===== config.mk =====
export PLATFORM = asap7
export DESIGN_NAME = nmc_initiator
export DESIGN_NICKNAME = d
export VERILOG_FILES = /design/src/rtl/nmc_initiator.sv
export SDC_FILE = /design/constraint.sdc
export NUM_CORES = 1
export LEC_CHECK = 0
export BUFFER_PORTS_ARGS = -buffer_cell BUFx2_ASAP7_75t_R
export CAP_MARGIN = 20
export CORE_UTILIZATION = 45
export CORNER = BC
export DETAILED_ROUTE_END_ITERATION = 6
export GPL_TIMING_DRIVEN = 1
export PLACE_DENSITY_LB_ADDON = 0.3
export SYNTH_ARGS = -nofsm -noshare
export SYNTH_HDL_FRONTEND = slang
export SYNTH_SLANG_ARGS = --single-unit

===== constraint.sdc =====
# times in ps, capacitances in fF
create_clock -name clk -period 310 [get_ports clk]
set_clock_uncertainty 5 [all_clocks]
set_input_delay 62 -clock clk [delete_from_list [all_inputs] [get_ports clk]]
set_output_delay 62 -clock clk [all_outputs]
set_load 2 [all_outputs]

===== src/rtl/nmc_initiator.sv =====
// nmc_initiator: host-side initiator for the nmc near-memory block.
// Accepts WRITE / QUERY / FLUSH commands, pushes requests into the nmc FIFOs,
// tags every query response and buffers it for a valid/ready consumer.
// A WRITE is fenced until every issued query has returned, because nmc
// services writes ahead of queued queries.
// Optional feature: define NMC_INITIATOR_STATS_EN to build saturating
// hit/miss counters; otherwise hit_cnt/miss_cnt are tied to zero.

package nmc_pkg;
    localparam int ADDR_W   = 8;
    localparam int DATA_W   = 16;
    localparam int KEY_W    = 16;
    localparam int RESULT_W = 16;

    typedef struct packed {
        logic [ADDR_W-1:0] addr;
        logic [DATA_W-1:0] data;
    } nmc_wr_req_t;

    typedef struct packed {
        logic [KEY_W-1:0] key;
    } nmc_qr_req_t;

    typedef struct packed {
        logic                valid;
        logic                found;
        logic [RESULT_W-1:0] result;
    } nmc_qr_resp_t;
endpackage

module nmc_initiator
    import nmc_pkg::*;
#(
    parameter int TAG_W           = 4,
    parameter int RESP_FIFO_DEPTH = 8,
    parameter int CNT_W           = 32
) (
    input  logic                               clk,
    input  logic                               rst_n,
    input  logic                               cmd_vld,
    output logic                               cmd_rdy,
    input  logic [1:0]                         cmd_op,
    input  logic [$bits(nmc_wr_req_t)-1:0]     cmd_wr,
    input  logic [$bits(nmc_qr_req_t)-1:0]     cmd_qr,
    input  logic [TAG_W-1:0]                   cmd_tag,
    output logic [$bits(nmc_wr_req_t)-1:0]     nmc_wr_req,
    output logic                               nwr_push,
    input  logic                               nwr_full,
    output logic [$bits(nmc_qr_req_t)-1:0]     nmc_qr_req,
    output logic                               nqr_push,
    input  logic                               nqr_full,
    input  logic                               nmc_ready,
    input  logic [$bits(nmc_qr_resp_t)-1:0]    nmc_qr_resp,
    output logic                               resp_vld,
    input  logic                               resp_rdy,
    output logic                               resp_found,
    output logic [RESULT_W-1:0]                resp_result,
    output logic [TAG_W-1:0]                   resp_tag,
    output logic                               flush_done,
    output logic                               err_unexp,
    output logic [CNT_W-1:0]                   hit_cnt,
    output logic [CNT_W-1:0]                   miss_cnt
);

    localparam int PTR_W = $clog2(RESP_FIFO_DEPTH);
    localparam int OCC_W = PTR_W + 1;
    localparam int ENT_W = 1 + RESULT_W + TAG_W;

    localparam logic [OCC_W-1:0] OCC_ONE    = OCC_W'(1);
    localparam logic [PTR_W-1:0] PTR_ONE    = PTR_W'(1);
    localparam logic [OCC_W:0]   CREDIT_LIM = (OCC_W+1)'(RESP_FIFO_DEPTH);

    typedef enum logic [2:0] {
        ST_IDLE     = 3'd0,
        ST_WR_FENCE = 3'd1,
        ST_WR_PUSH  = 3'd2,
        ST_QR_PUSH  = 3'd3,
        ST_FLUSH    = 3'd4
    } state_t;

    state_t             state_r;
    logic               cmd_rdy_r;
    logic               flush_done_r;
    logic               err_unexp_r;
    nmc_wr_req_t        cmd_wr_r;
    nmc_qr_req_t        cmd_qr_r;
    logic [TAG_W-1:0]   cmd_tag_r;

    logic [OCC_W-1:0]   outstanding_r;
    logic [TAG_W-1:0]   tag_mem [RESP_FIFO_DEPTH];
    logic [PTR_W-1:0]   tag_wr_ptr_r;
    logic [PTR_W-1:0]   tag_rd_ptr_r;

    logic [ENT_W-1:0]   rsp_mem [RESP_FIFO_DEPTH];
    logic [PTR_W-1:0]   rsp_wr_ptr_r;
    logic [PTR_W-1:0]   rsp_rd_ptr_r;
    logic [OCC_W-1:0]   rsp_cnt_r;

    nmc_qr_resp_t       resp_in_s;
    logic               accept_s;
    logic               wr_push_s;
    logic               qr_push_s;
    logic               credit_ok_s;
    logic [OCC_W:0]     credit_sum_s;
    logic               rsp_take_s;
    logic               rsp_unexp_s;
    logic               rsp_pop_s;
    logic [OCC_W-1:0]   outstanding_nxt_s;
    logic               flush_ok_s;
    logic [ENT_W-1:0]   rsp_head_s;

    assign resp_in_s = nmc_qr_resp;

    // Push qualification, response capture decisions and outstanding look-ahead
    always_comb begin
        accept_s     = cmd_vld && cmd_rdy_r;
        credit_sum_s = {1'b0, outstanding_r} + {1'b0, rsp_cnt_r};
        // Queries in flight plus buffered responses never exceed the buffer,
        // so the capture path can never find the response FIFO full.
        credit_ok_s  = (credit_sum_s < CREDIT_LIM);

        wr_push_s = 1'b0;
        if (state_r == ST_WR_FENCE) begin
            wr_push_s = (outstanding_r == '0) && !nwr_full;
        end else if (state_r == ST_WR_PUSH) begin
            wr_push_s = !nwr_full;
        end else begin
            wr_push_s = 1'b0;
        end

        qr_push_s   = (state_r == ST_QR_PUSH) && !nqr_full && credit_ok_s;
        rsp_take_s  = resp_in_s.valid && (outstanding_r != '0);
        rsp_unexp_s = resp_in_s.valid && (outstanding_r == '0);
        rsp_pop_s   = (rsp_cnt_r != '0) && resp_rdy;

        outstanding_nxt_s = outstanding_r;
        if (qr_push_s && !rsp_take_s) begin
            outstanding_nxt_s = outstanding_r + OCC_ONE;
        end else if (!qr_push_s && rsp_take_s) begin
            outstanding_nxt_s = outstanding_r - OCC_ONE;
        end else begin
            outstanding_nxt_s = outstanding_r;
        end

        // Only one command is in service at a time, so no write can be
        // pending while a FLUSH waits; completion needs nmc drained and idle.
        flush_ok_s = (outstanding_nxt_s == '0) && nmc_ready;
    end

    // Command FSM: acceptance, command register, write fence and flush completion
    always_ff @(posedge clk or negedge rst_n) begin
        if (!rst_n) begin
            state_r      <= ST_IDLE;
            cmd_rdy_r    <= 1'b0;
            flush_done_r <= 1'b0;
            cmd_wr_r     <= '0;
            cmd_qr_r     <= '0;
            cmd_tag_r    <= '0;
        end else begin
            flush_done_r <= 1'b0;
            case (state_r)
                ST_IDLE: begin
                    if (accept_s) begin
                        cmd_wr_r  <= cmd_wr;
                        cmd_qr_r  <= cmd_qr;
                        cmd_tag_r <= cmd_tag;
                        case (cmd_op)
                            2'd0: begin
                                state_r   <= ST_WR_FENCE;
                                cmd_rdy_r <= 1'b0;
                            end
                            2'd1: begin
                                state_r   <= ST_QR_PUSH;
                                cmd_rdy_r <= 1'b0;
                            end
                            2'd2: begin
                                state_r   <= ST_FLUSH;
                                cmd_rdy_r <= 1'b0;
                            end
                            default: begin
                                state_r   <= ST_IDLE;
                                cmd_rdy_r <= 1'b1;
                            end
                        endcase
                    end else begin
                        cmd_rdy_r <= 1'b1;
                    end
                end
                ST_WR_FENCE: begin
                    if (wr_push_s) begin
                        state_r   <= ST_IDLE;
                        cmd_rdy_r <= 1'b1;
                    end else if (outstanding_r == '0) begin
                        state_r <= ST_WR_PUSH;
                    end
                end
                ST_WR_PUSH: begin
                    if (wr_push_s) begin
                        state_r   <= ST_IDLE;
                        cmd_rdy_r <= 1'b1;
                    end
                end
                ST_QR_PUSH: begin
                    if (qr_push_s) begin
                        state_r   <= ST_IDLE;
                        cmd_rdy_r <= 1'b1;
                    end
                end
                ST_FLUSH: begin
                    if (flush_ok_s) begin
                        state_r      <= ST_IDLE;
                        cmd_rdy_r    <= 1'b1;
                        flush_done_r <= 1'b1;
                    end
                end
                default: begin
                    state_r   <= ST_IDLE;
                    cmd_rdy_r <= 1'b1;
                end
            endcase
        end
    end

    // Outstanding count, FIFO pointers/occupancy and sticky unexpected-response flag
    always_ff @(posedge clk or negedge rst_n) begin
        if (!rst_n) begin
            outstanding_r <= '0;
            tag_wr_ptr_r  <= '0;
            tag_rd_ptr_r  <= '0;
            rsp_wr_ptr_r  <= '0;
            rsp_rd_ptr_r  <= '0;
            rsp_cnt_r     <= '0;
            err_unexp_r   <= 1'b0;
        end else begin
            outstanding_r <= outstanding_nxt_s;
            if (qr_push_s) begin
                tag_wr_ptr_r <= tag_wr_ptr_r + PTR_ONE;
            end
            if (rsp_take_s) begin
                tag_rd_ptr_r <= tag_rd_ptr_r + PTR_ONE;
                rsp_wr_ptr_r <= rsp_wr_ptr_r + PTR_ONE;
            end
            if (rsp_pop_s) begin
                rsp_rd_ptr_r <= rsp_rd_ptr_r + PTR_ONE;
            end
            if (rsp_take_s && !rsp_pop_s) begin
                rsp_cnt_r <= rsp_cnt_r + OCC_ONE;
            end else if (!rsp_take_s && rsp_pop_s) begin
                rsp_cnt_r <= rsp_cnt_r - OCC_ONE;
            end
            if (rsp_unexp_s) begin
                err_unexp_r <= 1'b1;
            end
        end
    end

    // Tag and response storage arrays (data only; validity tracked by pointers)
    always_ff @(posedge clk) begin
        if (qr_push_s) begin
            tag_mem[tag_wr_ptr_r] <= cmd_tag_r;
        end
        if (rsp_take_s) begin
            rsp_mem[rsp_wr_ptr_r] <= {resp_in_s.found, resp_in_s.result, tag_mem[tag_rd_ptr_r]};
        end
    end

    assign rsp_head_s  = rsp_mem[rsp_rd_ptr_r];
    assign resp_vld    = (rsp_cnt_r != '0);
    assign resp_found  = rsp_head_s[ENT_W-1];
    assign resp_result = rsp_head_s[ENT_W-2 -: RESULT_W];
    assign resp_tag    = rsp_head_s[TAG_W-1:0];

    assign cmd_rdy     = cmd_rdy_r;
    assign nwr_push    = wr_push_s;
    assign nqr_push    = qr_push_s;
    assign nmc_wr_req  = cmd_wr_r;
    assign nmc_qr_req  = cmd_qr_r;
    assign flush_done  = flush_done_r;
    assign err_unexp   = err_unexp_r;

`ifdef NMC_INITIATOR_STATS_EN
    logic [CNT_W-1:0] hit_cnt_r;
    logic [CNT_W-1:0] miss_cnt_r;

    // Saturating hit/miss counters over captured (expected) responses
    always_ff @(posedge clk or negedge rst_n) begin
        if (!rst_n) begin
            hit_cnt_r  <= '0;
            miss_cnt_r <= '0;
        end else if (rsp_take_s) begin
            if (resp_in_s.found) begin
                if (hit_cnt_r != '1) begin
                    hit_cnt_r <= hit_cnt_r + CNT_W'(1);
                end
            end else begin
                if (miss_cnt_r != '1) begin
                    miss_cnt_r <= miss_cnt_r + CNT_W'(1);
                end
            end
        end
    end

    assign hit_cnt  = hit_cnt_r;
    assign miss_cnt = miss_cnt_r;
`else
    assign hit_cnt  = '0;
    assign miss_cnt = '0;
`endif

endmodule


== Yosys cells after proc, flatten, opt, wreduce, memory -nomap -nowiden ==
Memories as Yosys holds them, arrays and structs flattened.
Index checks and enable logic that the tools add are counted.
Cells by class
  muxes and demuxes: 26
  reductions and logical operators: 29
  $lt $le $gt $ge: 1
  add/subtract/negate cells: 9
  equality and inequality tests: 12
Operators by type and width (number)
  $mux 3: 6
  $mux 4: 4
  $pmux 3 s5: 1
  $mux 1: 13
  $add 3x1->3 const B: 4
  $logic_and 1x1->1: 12
  $pmux 3 s3: 1
  $add 4x1->4 const B: 2
  $logic_not 4->1: 2
  $ne 2x2->1 const B: 4
  $reduce_bool 4->1: 2
  $sub 4x1->4 const B: 2
  $eq 3x2->1 const B: 2
  $add 4x4->5: 1
  $logic_not 1->1: 5
  $lt 5x4->1 const B: 1
  $reduce_and 5->1: 1
  $pmux 1 s4: 1
  $eq 3x1->1 const B: 1
  $eq 3x3->1 const B: 1
  $logic_not 3->1: 1
  $ne 3x2->1 const B: 1
  $reduce_and 3->1: 1
  $reduce_or 3->1: 1
  other kinds (7): 7
Word-level totals
  memories: 2
  memory bits (writable): 200
  bits of input ports: 71
  logic and storage cells: 93
  output and inout bits: 131
  register bits after elaboration: 70
Memories
  rsp_mem: depth 8, bits a word 21, read ports 1, clocked after Yosys merged registers in 0, write ports 1, RTL line 94  | logic [ENT_W-1:0] rsp_mem [RESP_FIFO_DEPTH];
  tag_mem: depth 8, bits a word 4, read ports 1, clocked after Yosys merged registers in 0, write ports 1, RTL line 90  | logic [TAG_W-1:0] tag_mem [RESP_FIFO_DEPTH];

== Logic depth before layout (Yosys ltp) ==
Gate-level depths: netlist of the first run.
  word-level depth: 11
  mapped depth: 11
  mapped depth without buffers: 9

== Worst setup path after synthesis of the first run ==
Ideal clock, no wire load.
  path type: input-to-reg
  start point: input nmc_qr_resp[17]
  end point: register rsp_cnt_r[3]
  path slack: 35.7 ps
  stages: 10
  setup time: 14.7 ps
  required time: 290.3 ps
  arrival: 254.7 ps
  buffers on the path: 1
  cell sequence: BUFx2 > INVx1 > OR2x2 > AO21x1 > FAx1 > INVx1 > FAx1 > AND3x1 > AO21x1 > XNOR2x2
On the way
  word-level cells in the longest chain between the ends: 4
  elaborated cells between the ends (all ways): 6
  classes of those cells: mux: 1; reduce/logical: 5
Ends and longest elaborated chain
  start, declared: RTL line 53  | input logic [$bits(nmc_qr_resp_t)-1:0] nmc_qr_resp,
  $logic_and 1x1->1 *: RTL line 132  | rsp_take_s = resp_in_s.valid && (outstanding_r != '0);
  $logic_not 1->1: RTL line 248  | end else if (!rsp_take_s && rsp_pop_s) begin
  $logic_and 1x1->1: RTL line 248
  $reduce_bool 2->1 (no line)
  end signal, assigned: RTL line 247  | rsp_cnt_r <= rsp_cnt_r + OCC_ONE;
  end signal, assigned: RTL line 249  | rsp_cnt_r <= rsp_cnt_r - OCC_ONE;
  end, declared: RTL line 97  | logic [OCC_W-1:0] rsp_cnt_r;
Mark *: on every way between the ends. The rest lies on a longest branch, timed or not.
A chain may end at the register's enable or synchronous reset.

== Worst setup path after layout of the first run ==
  start point: register rsp_rd_ptr_r[0]
  end point: output resp_tag[1]
On the way
  word-level cells in the longest chain between the ends: 1
Ends and longest elaborated chain
  start, declared: RTL line 96  | logic [PTR_W-1:0] rsp_rd_ptr_r;
  start signal, assigned: RTL line 244  | rsp_rd_ptr_r <= rsp_rd_ptr_r + PTR_ONE;
  $mem_v2 8x21
  end, declared: RTL line 58  | output logic [TAG_W-1:0] resp_tag,
Every way passes these cells.

==> results of run 1 <==
[final timing paths]
kind                                                   from                           to  slack [ps]  depth (start not counted)
worst max-delay path            rsp_rd_ptr_r[0]$_DFFE_PN0P_                  resp_tag[1]          -6                          7
worst min-delay path                        nmc_qr_resp[14]     rsp_mem[4][18]$_DFFE_PP_           8                          2
worst max register to register     rsp_cnt_r[2]$_DFFE_PN0P_     rsp_cnt_r[3]$_DFFE_PN0P_          44                          9
worst min register to register      tag_mem[6][1]$_DFFE_PP_      tag_mem[6][1]$_DFFE_PP_          32                          1
max in group asynchronous                             rst_n  tag_rd_ptr_r[2]$_DFFE_PN0P_         238                          4
min in group asynchronous                             rst_n    nmc_wr_req[7]$_DFFE_PN0P_           8                          3
[layer usage]
layer  track usage  vias up  routed length (um)
M4          0.0366      156                 432
M7               0        -                   0
M3           0.181      740                1860
M5          0.0213        0                 124
M1               -     5103                   -
M2           0.215     7219                1560
M6               0        0                   0
[final cells by class]
cell class              count  area [um^2]
tie cells                 134         5.86
fillers                  2096          198
well taps                 150         4.37
clock buffers              55         7.98
inverters                 153         6.79
clock inverters             2        0.146
multi-input cells         891         86.6
flip-flops and latches    270         84.9
repair buffers            234         21.4
[metrics by stage]
stage | hold WS, ps | util | instance area [um^2] | power (mW)
floorplan | 29.0 | - | 197 | 6.16
global route | 2.91 | 0.525 | 218 | 8.31
finish | 8.04 | 0.525 | 218 | 8.04
CTS | 4.55 | 0.522 | 217 | 8.03
global placement | 31.2 | 0.485 | 202 | 6.66
detailed placement | 31.7 | 0.485 | 202 | 6.68
[registers in the layout, summed over array words and instances (netlist names)]
name           flops
nmc_wr_req        24
rsp_wr_ptr_r       3
tag_rd_ptr_r       3
outstanding_r      4
rsp_mem          168
state_r            3
cmd_tag_r          4
nmc_qr_req        16
err_unexp          1
rsp_cnt_r          4
tag_wr_ptr_r       3
flush_done         1
tag_mem           32
rsp_rd_ptr_r       3
cmd_rdy            1
[layout by cell type, fill, tap and decap left out, types with 3 or more instances in the layout]
cell	n
NAND2x1	206
DFFHQNx1	200
BUFx2	172
OA21x2	153
INVx1	151
AO21x1	142
NOR2x1	115
OA211x2	75
DFFASRHQNx1	70
TIEHIx1	70
TIELOx1	64
OR3x1	40
BUFx3	36
BUFx8	31
OR2x2	30
OAI21x1	28
BUFx6f	20
AND2x2	18
AOI21x1	17
XNOR2x2	16
AND3x1	10
BUFx4	9
BUFx4f	9
OR4x1	8
AND4x1	7
AND5x1	6
BUFx16f	4
OR5x1	3
BUFx12f	3
[synth_stat cells (all sizes together)]
cell and n:
AO22 3, AOI211 2, AOI21 17, AND3 11, AO32 1, NOR3 2, AND5 6, OR4 8
NAND2 206, OR5 3, AND2 18, AOI22 2, AOI221 1, OA211 75, FA 2, DFFHQN 200
NOR2 115, XNOR2 16, AO31 2, OR2 30, OR3 41, TIEHI 1, AND4 7, TIELO 1
DFFASRHQN 70, INV 153, OA21 153, AO21 142, BUF 164, OAI21 28
[power breakdown]
group / switching (mW) / internal (mW)
clock network: 0.479 / 0.632
logic: 1.81 / 2.17
registers: 0.537 / 2.41
[logic make-up after synthesis]
group / count (synthesis) / synth area share
AO/OA/AOI/OAI: 426 / 0.230
XOR/XNOR: 16 / 0.0134
adder cells (fa/ha/maj): 2 / 0.00214
buffers and inverters: 317 / 0.102
flip-flops: 270 / 0.444
other: 2 / 0.000458
AND/OR/NAND/NOR: 447 / 0.208
[worst register-to-register path: stages (launching register included)]
cell	delay [ps]
DFFASRHQNx1	54
INVx1	21
OR4x1	36
AO21x1	27
FAx1	19
INVx1	12
FAx1	23
AND3x1	23
AO21x1	13
XNOR2x2	21
[timing repair]
item,CTS,global route
cloned,7,1
endpoints found under the hold margin,44,15
hold buffers,44,1
endpoints found under the setup margin,23,23
gates resized for setup,43,5
pin swaps,6,9
setup buffers,12,8
==> flow_summary_export.csv, run 1 <==
group,metric,value,unit
run_status,status,"complete, but fails checks",
run_status,violations,"setup timing",
placement,gp_congestion,0.563,
sta,min_period,316,ps
sta,finalHoldViolations,0,
cells_and_area,antennaDiodeCount,0,
sta,worst_pin_slew,145,ps
grt,grt_overflow,0,
setup_path,crit_chain,"BUFx6f > BUFx6f > BUFx16f > OA211x2 > OR3x1 > OA21x2 > BUFx3",
drt,vias_per_cell,7.00,
die,die_y,22.6,um
clock_tree,cts.path.max_buffers,3,
setup_path,cpMostUsedCell,"BUFx6f",
drt,wire_per_inst,2.10,um
placement,dp_slack,23.5,ps
job,maxCapViolCount,0,
clock_tree,cts_tree,"built",
drt,drt_first_pass_iters,4,
logic_synthesis,synth_area,191,um^2
logic_synthesis,syn_avg_cell_area,0.129,um^2
logic_synthesis,ys_warn_count,1,
clock_tree,root_buffer,"BUFx4",
logic_synthesis,synthCells,1480,
die,initial_utilization,0.459,
drt,routed_wl,3.98,mm
sta,rsz0062_at_grt,"true",
die,core_region_area,416,um^2
clock_tree,cts_inserted_buffers,34,
sta,setup_viol,20,
setup_path,start_kind,"flop",
sta,totalNegativeSetupSlack,-81.0,ps
placement,dp.final_hpwl,2.41,mm
power_and_ir_drop,irDropWorstVdd,10400,uV
setup_path,critical_path_buf_inv_count,4,
grt,grt_pass1_wl,6.15,mm
sta,fmax,3.16,GHz
clock_tree,h-tree-depth,2,
min_path,hold_path_class,"primary input to flop",
setup_path,cp.arrival,249,ps
die,dieArea,511,um^2
setup_path,path_delay_family,"buffers and inverters",
logic_synthesis,synth_top_area_frac,0.305,
grt,grt_max_degree,71,
die,die_w,22.6,um
power_and_ir_drop,p_leak,125,nW
cells_and_area,drive_gt1_frac,0.340,
placement,dpl.cell_count,1760,
drt,drc_errors,0,
setup_path,critical_path_required,243,ps
setup_path,slowest_delay,42,ps
clock_tree,clk_latency,72,ps
cells_and_area,nets,1791,
clock_tree,clk_pin_slew,12,ps
grt,grtUsageTotal,0.0926,
cells_and_area,stdcell_count,1889,
setup_path,crit_type,"flop to primary output",
grt,grt_pass1_vias,12100,
setup_path,crit_fanout,13,
clock_tree,numClockSinks,270,
cells_and_area,syn_to_final_growth,14.2,%
logic_synthesis,ys_types,35,
sta,finalCritPeriodShare,1.02,
drt,via_count,13200,
setup_path,endpoint_kind,"primary output",
drt,first_iter_violations,255,
logic_synthesis,synth-seq-area-share,0.444,
sta,slew_headroom,0.546,
sta,setup_ws,-6.09,ps
die,rows,75,
setup_path,cp_slowest_cell,"DFFASRHQNx1",
logic_synthesis,yosys.area.top_type,"DFFHQNx1",
logic_synthesis,ys_ff_latch,270,
die,pin_count,202,
logic_synthesis,ys_top_cells_by_area,"DFFHQNx1, DFFASRHQNx1, NAND2x1",
placement,port-buffer-count,137,
sta,drv_slew,0,
drt,postRouteAntennaNets,0,
power_and_ir_drop,powerDensity,36900,nW/um^2
Power figures use the tool's default switching activity.
==> inputs of run 2 (changes only) <==
--- a/config.mk
+++ b/config.mk
@@ -5,10 +5,12 @@
 export SDC_FILE = /design/constraint.sdc
 export NUM_CORES = 1
 export LEC_CHECK = 0
+export ABC_AREA = 1
 export BUFFER_PORTS_ARGS = -buffer_cell BUFx2_ASAP7_75t_R
 export CAP_MARGIN = 20
 export CORE_UTILIZATION = 45
 export CORNER = BC
+export CTS_CLUSTER_SIZE = 8
 export DETAILED_ROUTE_END_ITERATION = 6
 export GPL_TIMING_DRIVEN = 1
 export PLACE_DENSITY_LB_ADDON = 0.3
==> flow_summary_export.csv, run 2 <==
group,metric,value,unit
grt,grt_pass1_vias,12000,
cells_and_area,antennaDiodeCount,0,
min_path,min_from,"nmc_qr_resp[10]",
drt,routed_wl,3.94,mm
power_and_ir_drop,p_leak,111,nW
power_and_ir_drop,irDropWorstVdd,11500,uV
drt,wl_m2,1.50,mm
grt,grtUsageTotal,0.0926,
grt,grt_max_degree,47,
job,maxCapViolCount,0,
logic_synthesis,ys_types,32,
logic_synthesis,yosysMostFrequentCell,"AO21x1",
clock_tree,cts_inserted_buffers,39,
die,die_y,22.5,um
drt,via_count,13000,
min_path,hold_end,"rsp_mem[0][14]$_DFFE_PP_",
drt,postRouteAntennaNets,0,
cells_and_area,largest_register,"rsp_mem",
clock_tree,cts.path.max_buffers,3,
logic_synthesis,synth_common_cells,"AO21x1, INVx1, DFFHQNx1",
sta,finalCritPeriodShare,1.02,
setup_path,worst-r2r-cell-count,12,
run_status,status,"complete, but fails checks",
sta,totalNegativeSetupSlack,-41.0,ps
setup_path,r2r_slack,29,ps
logic_synthesis,ys_warn_count,1,
logic_synthesis,ys_ff_latch,270,
setup_path,critical_path_required,243,ps
sta,fmax,3.17,GHz
setup_path,cp.arrival,249,ps
cells_and_area,drive_gt1_frac,0.227,
logic_synthesis,synth_ff_type,"DFFHQNx1",
die,dieArea,505,um^2
clock_tree,numClockSinks,270,
cells_and_area,syn_to_final_growth,12.4,%
logic_synthesis,ys_top_cells_by_area,"DFFHQNx1, DFFASRHQNx1, AO21x1",
logic_synthesis,synth_compound_area_frac,0.248,
min_path,hold_path_depth,2,
setup_path,start_kind,"flop",
clock_tree,h-tree-depth,2,
cells_and_area,largest_register_ffs,168,
die,rows,75,
sta,min_period,316,ps
logic_synthesis,syn_avg_cell_area,0.126,um^2
sta,slew_headroom,0.577,
grt,grt_overflow,0,
logic_synthesis,synthCells,1504,
die,pin_count,202,
logic_synthesis,synthSimpleGateAreaFrac,0.172,
clock_tree,root_buffer,"BUFx4",
drt,first_iter_violations,269,
cells_and_area,layout_common_cells,"AO21x1, INVx1, DFFHQNx1",
logic_synthesis,synthArstFlopShare,0.259,
die,die_w,22.5,um
cells_and_area,nets,1795,
setup_path,crit-reg2reg-launch,"outstanding_r[1]$_DFF_PN0_",
drt,dr_wl_m3,1.86,mm
drt,vias_per_cell,6.88,
min_path,hold_path_class,"primary input to flop",
sta,setup_ws,-5.75,ps
sta,setup_viol,17,
grt,grt_pass1_wl,6.12,mm
cells_and_area,final_common_cell,"AO21x1",
power_and_ir_drop,powerDensity,33600,nW/um^2
setup_path,crit_type,"flop to primary output",
logic_synthesis,synth_comb_area_leader,"compound AO/OA/AOI/OAI gates",
cells_and_area,fill_cells,2106,
logic_synthesis,yosys.area_share.adder,0.00216,
logic_synthesis,synth_top_area_frac,0.309,
die,core_region_area,413,um^2
sta,drv_slew,0,
setup_path,r2r_end,"state_r[0]$_DFFE_PN0P_",
run_status,violations,"setup timing",
logic_synthesis,synth-xor-area-share,0.0102,
logic_synthesis,synth-seq-area-share,0.449,
setup_path,crit_fanout,11,
placement,dp.final_hpwl,2.67,mm
die,initial_utilization,0.457,
placement,port-buffer-count,137,
drt,drt_first_pass_iters,4,
setup_path,endpoint_kind,"primary output",
drt,drc_errors,0,
sta,worst_pin_slew,135,ps
sta,finalHoldViolations,0,
clock_tree,clk_latency,72,ps
sta,finalHoldWorstSlack,4.55,ps
drt,wire_per_inst,2.09,um
drt,wl_m4,438,um
clock_tree,clk_pin_slew,11,ps
sta,rsz0062_at_grt,"true",
clock_tree,cts_tree,"built",
placement,gp_congestion,0.574,
logic_synthesis,yosys.area.top_type,"DFFHQNx1",
logic_synthesis,synth_area,189,um^2
==> run 2: cell count changes after synthesis, sizes merged, moves of 16 or more <==
cell   delta
AO221    +40
OA21     -70
OR2      -30
AND3     +51
OR3      -40
INV      +96
XNOR2    -16
OA211    -68
AO21    +116
OA22     +18
NOR2     +80
NAND2   -131
==> run 2: metrics by stage <==
step                      setup slack, ps  utilization  std cells  instance area [um^2]  total power, mW
after global routing                -14.5        0.514       1885                   212             7.38
final                               -5.75        0.514       1885                   212             7.14
after detailed placement             31.1        0.486       1804                   201             5.90
after CTS                           -9.84        0.509       1868                   211             7.11
after global placement               33.1        0.486       1804                   201             5.89
after floorplan                      21.0            -       1636                   195             5.37
==> run 2: area by class of cell <==
cell class	instances	area, um^2	area share
sequential	270	84.9	0.400
multi-input combinational	832	81.8	0.385
timing repair buffer	196	16.9	0.0797
inverter	249	10.9	0.0516
clock buffer	53	7.51	0.0354
tie	134	5.86	0.0276
tap	150	4.37	0.0206
clock inverter	1	0.0729	0.000343
==> run 2: logic make-up after synthesis <==
kind of cell | count (synthesis)
XOR/XNOR | 12
buffers and inverters | 401
flip-flops | 270
adder cells (fa/ha/maj) | 2
other | 2
AND/OR/NAND/NOR | 357
AO/OA/AOI/OAI | 460
==> run 2: timing repair <==
item                       CTS  global route
setup endpoints to repair   22            22
setup buffers                6             8
hold endpoints to repair     1            10
cloned                       3             2
hold buffers                 1             7
gates resized for setup     43            12
pin swaps                    2             8
==> run 2: worst max-delay path by stage <==
stage	startpoint	endpoint	cells past startpoint
2_1_floorplan	outstanding_r[1]$_DFF_PN0_	rsp_cnt_r[3]$_DFFE_PN0P_	12
3_3_place_gp	rsp_cnt_r[1]$_DFFE_PN0P_	rsp_cnt_r[3]$_DFFE_PN0P_	12
3_5_place_dp	outstanding_r[2]$_DFF_PN0_	state_r[0]$_DFFE_PN0P_	12
4_1_cts	rsp_rd_ptr_r[1]$_DFFE_PN0P_	resp_result[2]	8
5_1_grt	rsp_rd_ptr_r[0]$_DFFE_PN0P_	resp_result[2]	8
6_report	rsp_rd_ptr_r[0]$_DFFE_PN0P_	resp_result[7]	8
==> run 2: power breakdown <==
part           switching (mW)  total, mW  internal [mW]
clock                   0.466       1.06          0.593
sequential              0.268       2.57           2.30
combinational            1.84       3.51           1.67
==> run 2: critical path, stage by stage, from the launching register on <==
cell	delay, ps
DFFASRHQNx1	51
INVx2	19
NOR2x2	18
BUFx12f	19
NAND2x1	7
OA211x2	21
NOR2x1	7
AO21x1	19
BUFx3	15
==> run 2: metal layers <==
metal,track usage,share of wire,vias up
M1,-,-,5068
M2,0.214,0.38,6982
M3,0.184,0.47,764
M4,0.0323,0.11,159
M5,0.0231,0.036,4
M6,0,0.00025,0
M7,0,0,-
==> inputs of run 3 (changes only) <==
--- a/config.mk
+++ b/config.mk
@@ -6,7 +6,7 @@
 export NUM_CORES = 1
 export LEC_CHECK = 0
 export ABC_AREA = 1
-export BUFFER_PORTS_ARGS = -buffer_cell BUFx2_ASAP7_75t_R
+export BUFFER_PORTS_ARGS = -buffer_cell BUFx4_ASAP7_75t_R
 export CAP_MARGIN = 20
 export CORE_UTILIZATION = 45
 export CORNER = BC
@@ -14,6 +14,7 @@
 export DETAILED_ROUTE_END_ITERATION = 6
 export GPL_TIMING_DRIVEN = 1
 export PLACE_DENSITY_LB_ADDON = 0.3
+export SETUP_SLACK_MARGIN = 50.0
 export SYNTH_ARGS = -nofsm -noshare
 export SYNTH_HDL_FRONTEND = slang
 export SYNTH_SLANG_ARGS = --single-unit
==> constraint.sdc (replaced) <==
# times in ps, capacitances in fF
create_clock -name clk -period 310 [get_ports clk]
set_clock_uncertainty 5 [all_clocks]
set_input_delay 93 -clock clk [delete_from_list [all_inputs] [get_ports clk]]
set_output_delay 93 -clock clk [all_outputs]
set_load 2 [all_outputs]
==> flow_summary_export.csv, run 3 (synthesis results as in run 2) <==
group,metric,value,unit
sta,fmax,2.83,GHz
sta,worst_pin_slew,144,ps
cells_and_area,postLayoutCoreUtil,0.575,
drt,top_layer_used,"M5",
setup_path,critical_path_required,212,ps
sta,slew_headroom,0.550,
cells_and_area,syn_to_final_growth,25.8,%
cells_and_area,multi_input_area,89.1,um^2
die,dieArea,505,um^2
drt,wl_m2,1.62,mm
setup_path,cp.arrival,256,ps
cells_and_area,nets,1875,
sta,setup_ws,-43.7,ps
sta,finalHoldWorstSlack,36.1,ps
grt,grt_max_degree,71,
setup_path,cp_slowest_cell,"DFFASRHQNx1",
setup_path,r2r_end,"state_r[0]$_DFFE_PN0P_",
job,maxCapViolCount,0,
drt,routed_wl,4.78,mm
run_status,status,"complete, but fails checks",
grt,grtUsageTotal,0.0968,
run_status,violations,"setup timing",
cells_and_area,final_common_cell,"AO21x1",
clock_tree,cts_tree,"built",
setup_path,crit-reg2reg-launch,"outstanding_r[1]$_DFF_PN0_",
drt,wl_m4,656,um
cells_and_area,largest_register,"rsp_mem",
clock_tree,clk_pin_slew,11,ps
sta,setup_viol,21,
clock_tree,clk_latency,72,ps
setup_path,slowest_delay,55,ps
setup_path,crit_fanout,6,
setup_path,endpoint,"resp_tag[3]",
drt,wire_per_inst,2.43,um
die,die_y,22.5,um
clock_tree,cts.path.max_buffers,3,
cells_and_area,antennaDiodeCount,0,
grt,grt_overflow,0,
drt,drc_errors,0,
setup_path,endpoint_kind,"primary output",
drt,postRouteAntennaNets,0,
power_and_ir_drop,powerDensity,33400,nW/um^2
setup_path,crit_type,"flop to primary output",
placement,gp_congestion,0.551,
cells_and_area,fill_cells,2035,
grt,grt_pass1_wl,6.37,mm
clock_tree,h-tree-depth,2,
drt,dr_wl_m3,2.31,mm
setup_path,crit_chain,"INVx3 > NOR2x1 > BUFx3 > AO221x1 > OA22x2 > BUFx4",
die,die_w,22.5,um
setup_path,worst-r2r-cell-count,16,
sta,rsz0062_at_grt,"true",
setup_path,cp-startpoint,"rsp_rd_ptr_r[0]$_DFFE_PN0P_",
drt,via_count,14200,
power_and_ir_drop,irDropWorstVdd,12400,uV
clock_tree,cts_inserted_buffers,39,
sta,finalCritPeriodShare,1.14,
grt,grt_pass1_vias,12400,
die,pin_count,202,
sta,min_period,354,ps
clock_tree,root_buffer,"BUFx4",
placement,dp.final_hpwl,2.73,mm
setup_path,start_kind,"flop",
drt,drt_first_pass_iters,4,
die,initial_utilization,0.457,
drt,first_iter_violations,345,
die,core_region_area,413,um^2
drt,vias_per_cell,7.20,
clock_tree,numClockSinks,270,
cells_and_area,layout_common_cells,"AO21x1, INVx1, DFFHQNx1",
power_and_ir_drop,p_leak,145,nW
cells_and_area,drive_gt1_frac,0.331,
cells_and_area,largest_register_ffs,168,
sta,finalHoldViolations,0,
sta,drv_slew,0,
placement,port-buffer-count,137,
min_path,hold_path_class,"primary input to asynchronous set/reset pin",
setup_path,r2r_slack,28,ps
cells_and_area,seq_area,84.9,um^2
die,rows,75,
==> run 3: how the worst min path moves through the flow <==
stage	startpoint	end	slack [ps]	cells past startpoint
detailed placement	cmd_rdy$_DFFE_PN0P_	cmd_rdy$_DFFE_PN0P_	36	1
CTS	nmc_qr_resp[17]	err_unexp$_DFFE_PN0P_	33	2
finish	rst_n	nmc_wr_req[8]$_DFFE_PN0P_	36	1
global placement	cmd_rdy$_DFFE_PN0P_	cmd_rdy$_DFFE_PN0P_	35	1
global route	nmc_qr_resp[17]	err_unexp$_DFFE_PN0P_	31	2
floorplan	cmd_rdy$_DFFE_PN0P_	cmd_rdy$_DFFE_PN0P_	33	1
==> run 3: final cells by class <==
cell class,count,share of cell area
tap,150,0.0184
inverter,249,0.0466
clock inverter,1,0.000307
clock buffer,54,0.0339
timing repair buffer,275,0.144
tie,134,0.0247
sequential,270,0.357
multi-input combinational,833,0.375
==> run 3: worst max-delay path, delay by kind of cell (launching register included) <==
kind                   cells  cell delay [ps]
buffers and inverters      3               62
and+or+nand+nor            1               24
AOI/OAI and AO/OA          2               38
DFF                        1               55
==> run 3: power by group <==
group	total (mW)	switching, mW	internal [mW]	leakage (nW)
Combinational	4.24	2.11	2.13	100
Sequential	2.58	0.286	2.30	37.8
Clock	1.12	0.474	0.647	6.82
Total	7.95	2.87	5.07	145
==> run 3: layer usage <==
layer | vias to the layer above | global-route usage
M2 | 7637 | 0.219
M5 | 0 | 0.0219
M6 | 0 | 0
M7 | - | 0
M3 | 1091 | 0.195
M1 | 5229 | -
M4 | 201 | 0.0370
==> run 3: through the flow <==
stage               power, mW  instances  setup TNS [ps]  setup slack, ps  area (um^2)
detailed placement       6.09       1807               0             14.5          205
CTS                      7.51       1907            -830            -42.5          220
global route             8.17       1966           -1005            -50.2          238
global placement         6.06       1807               0             15.9          205
finish                   7.95       1966            -816            -43.7          238
floorplan                5.38       1636               0             31.5          195
==> run 3: timing repair <==
item / 4_1_cts / 5_1_grt
resized for setup: 69 / 237
cloned: 8 / 31
setup buffers: 37 / 28
setup endpoints to repair: 100 / 146
hold buffers: 0 / 0
pin swaps: 40 / 75
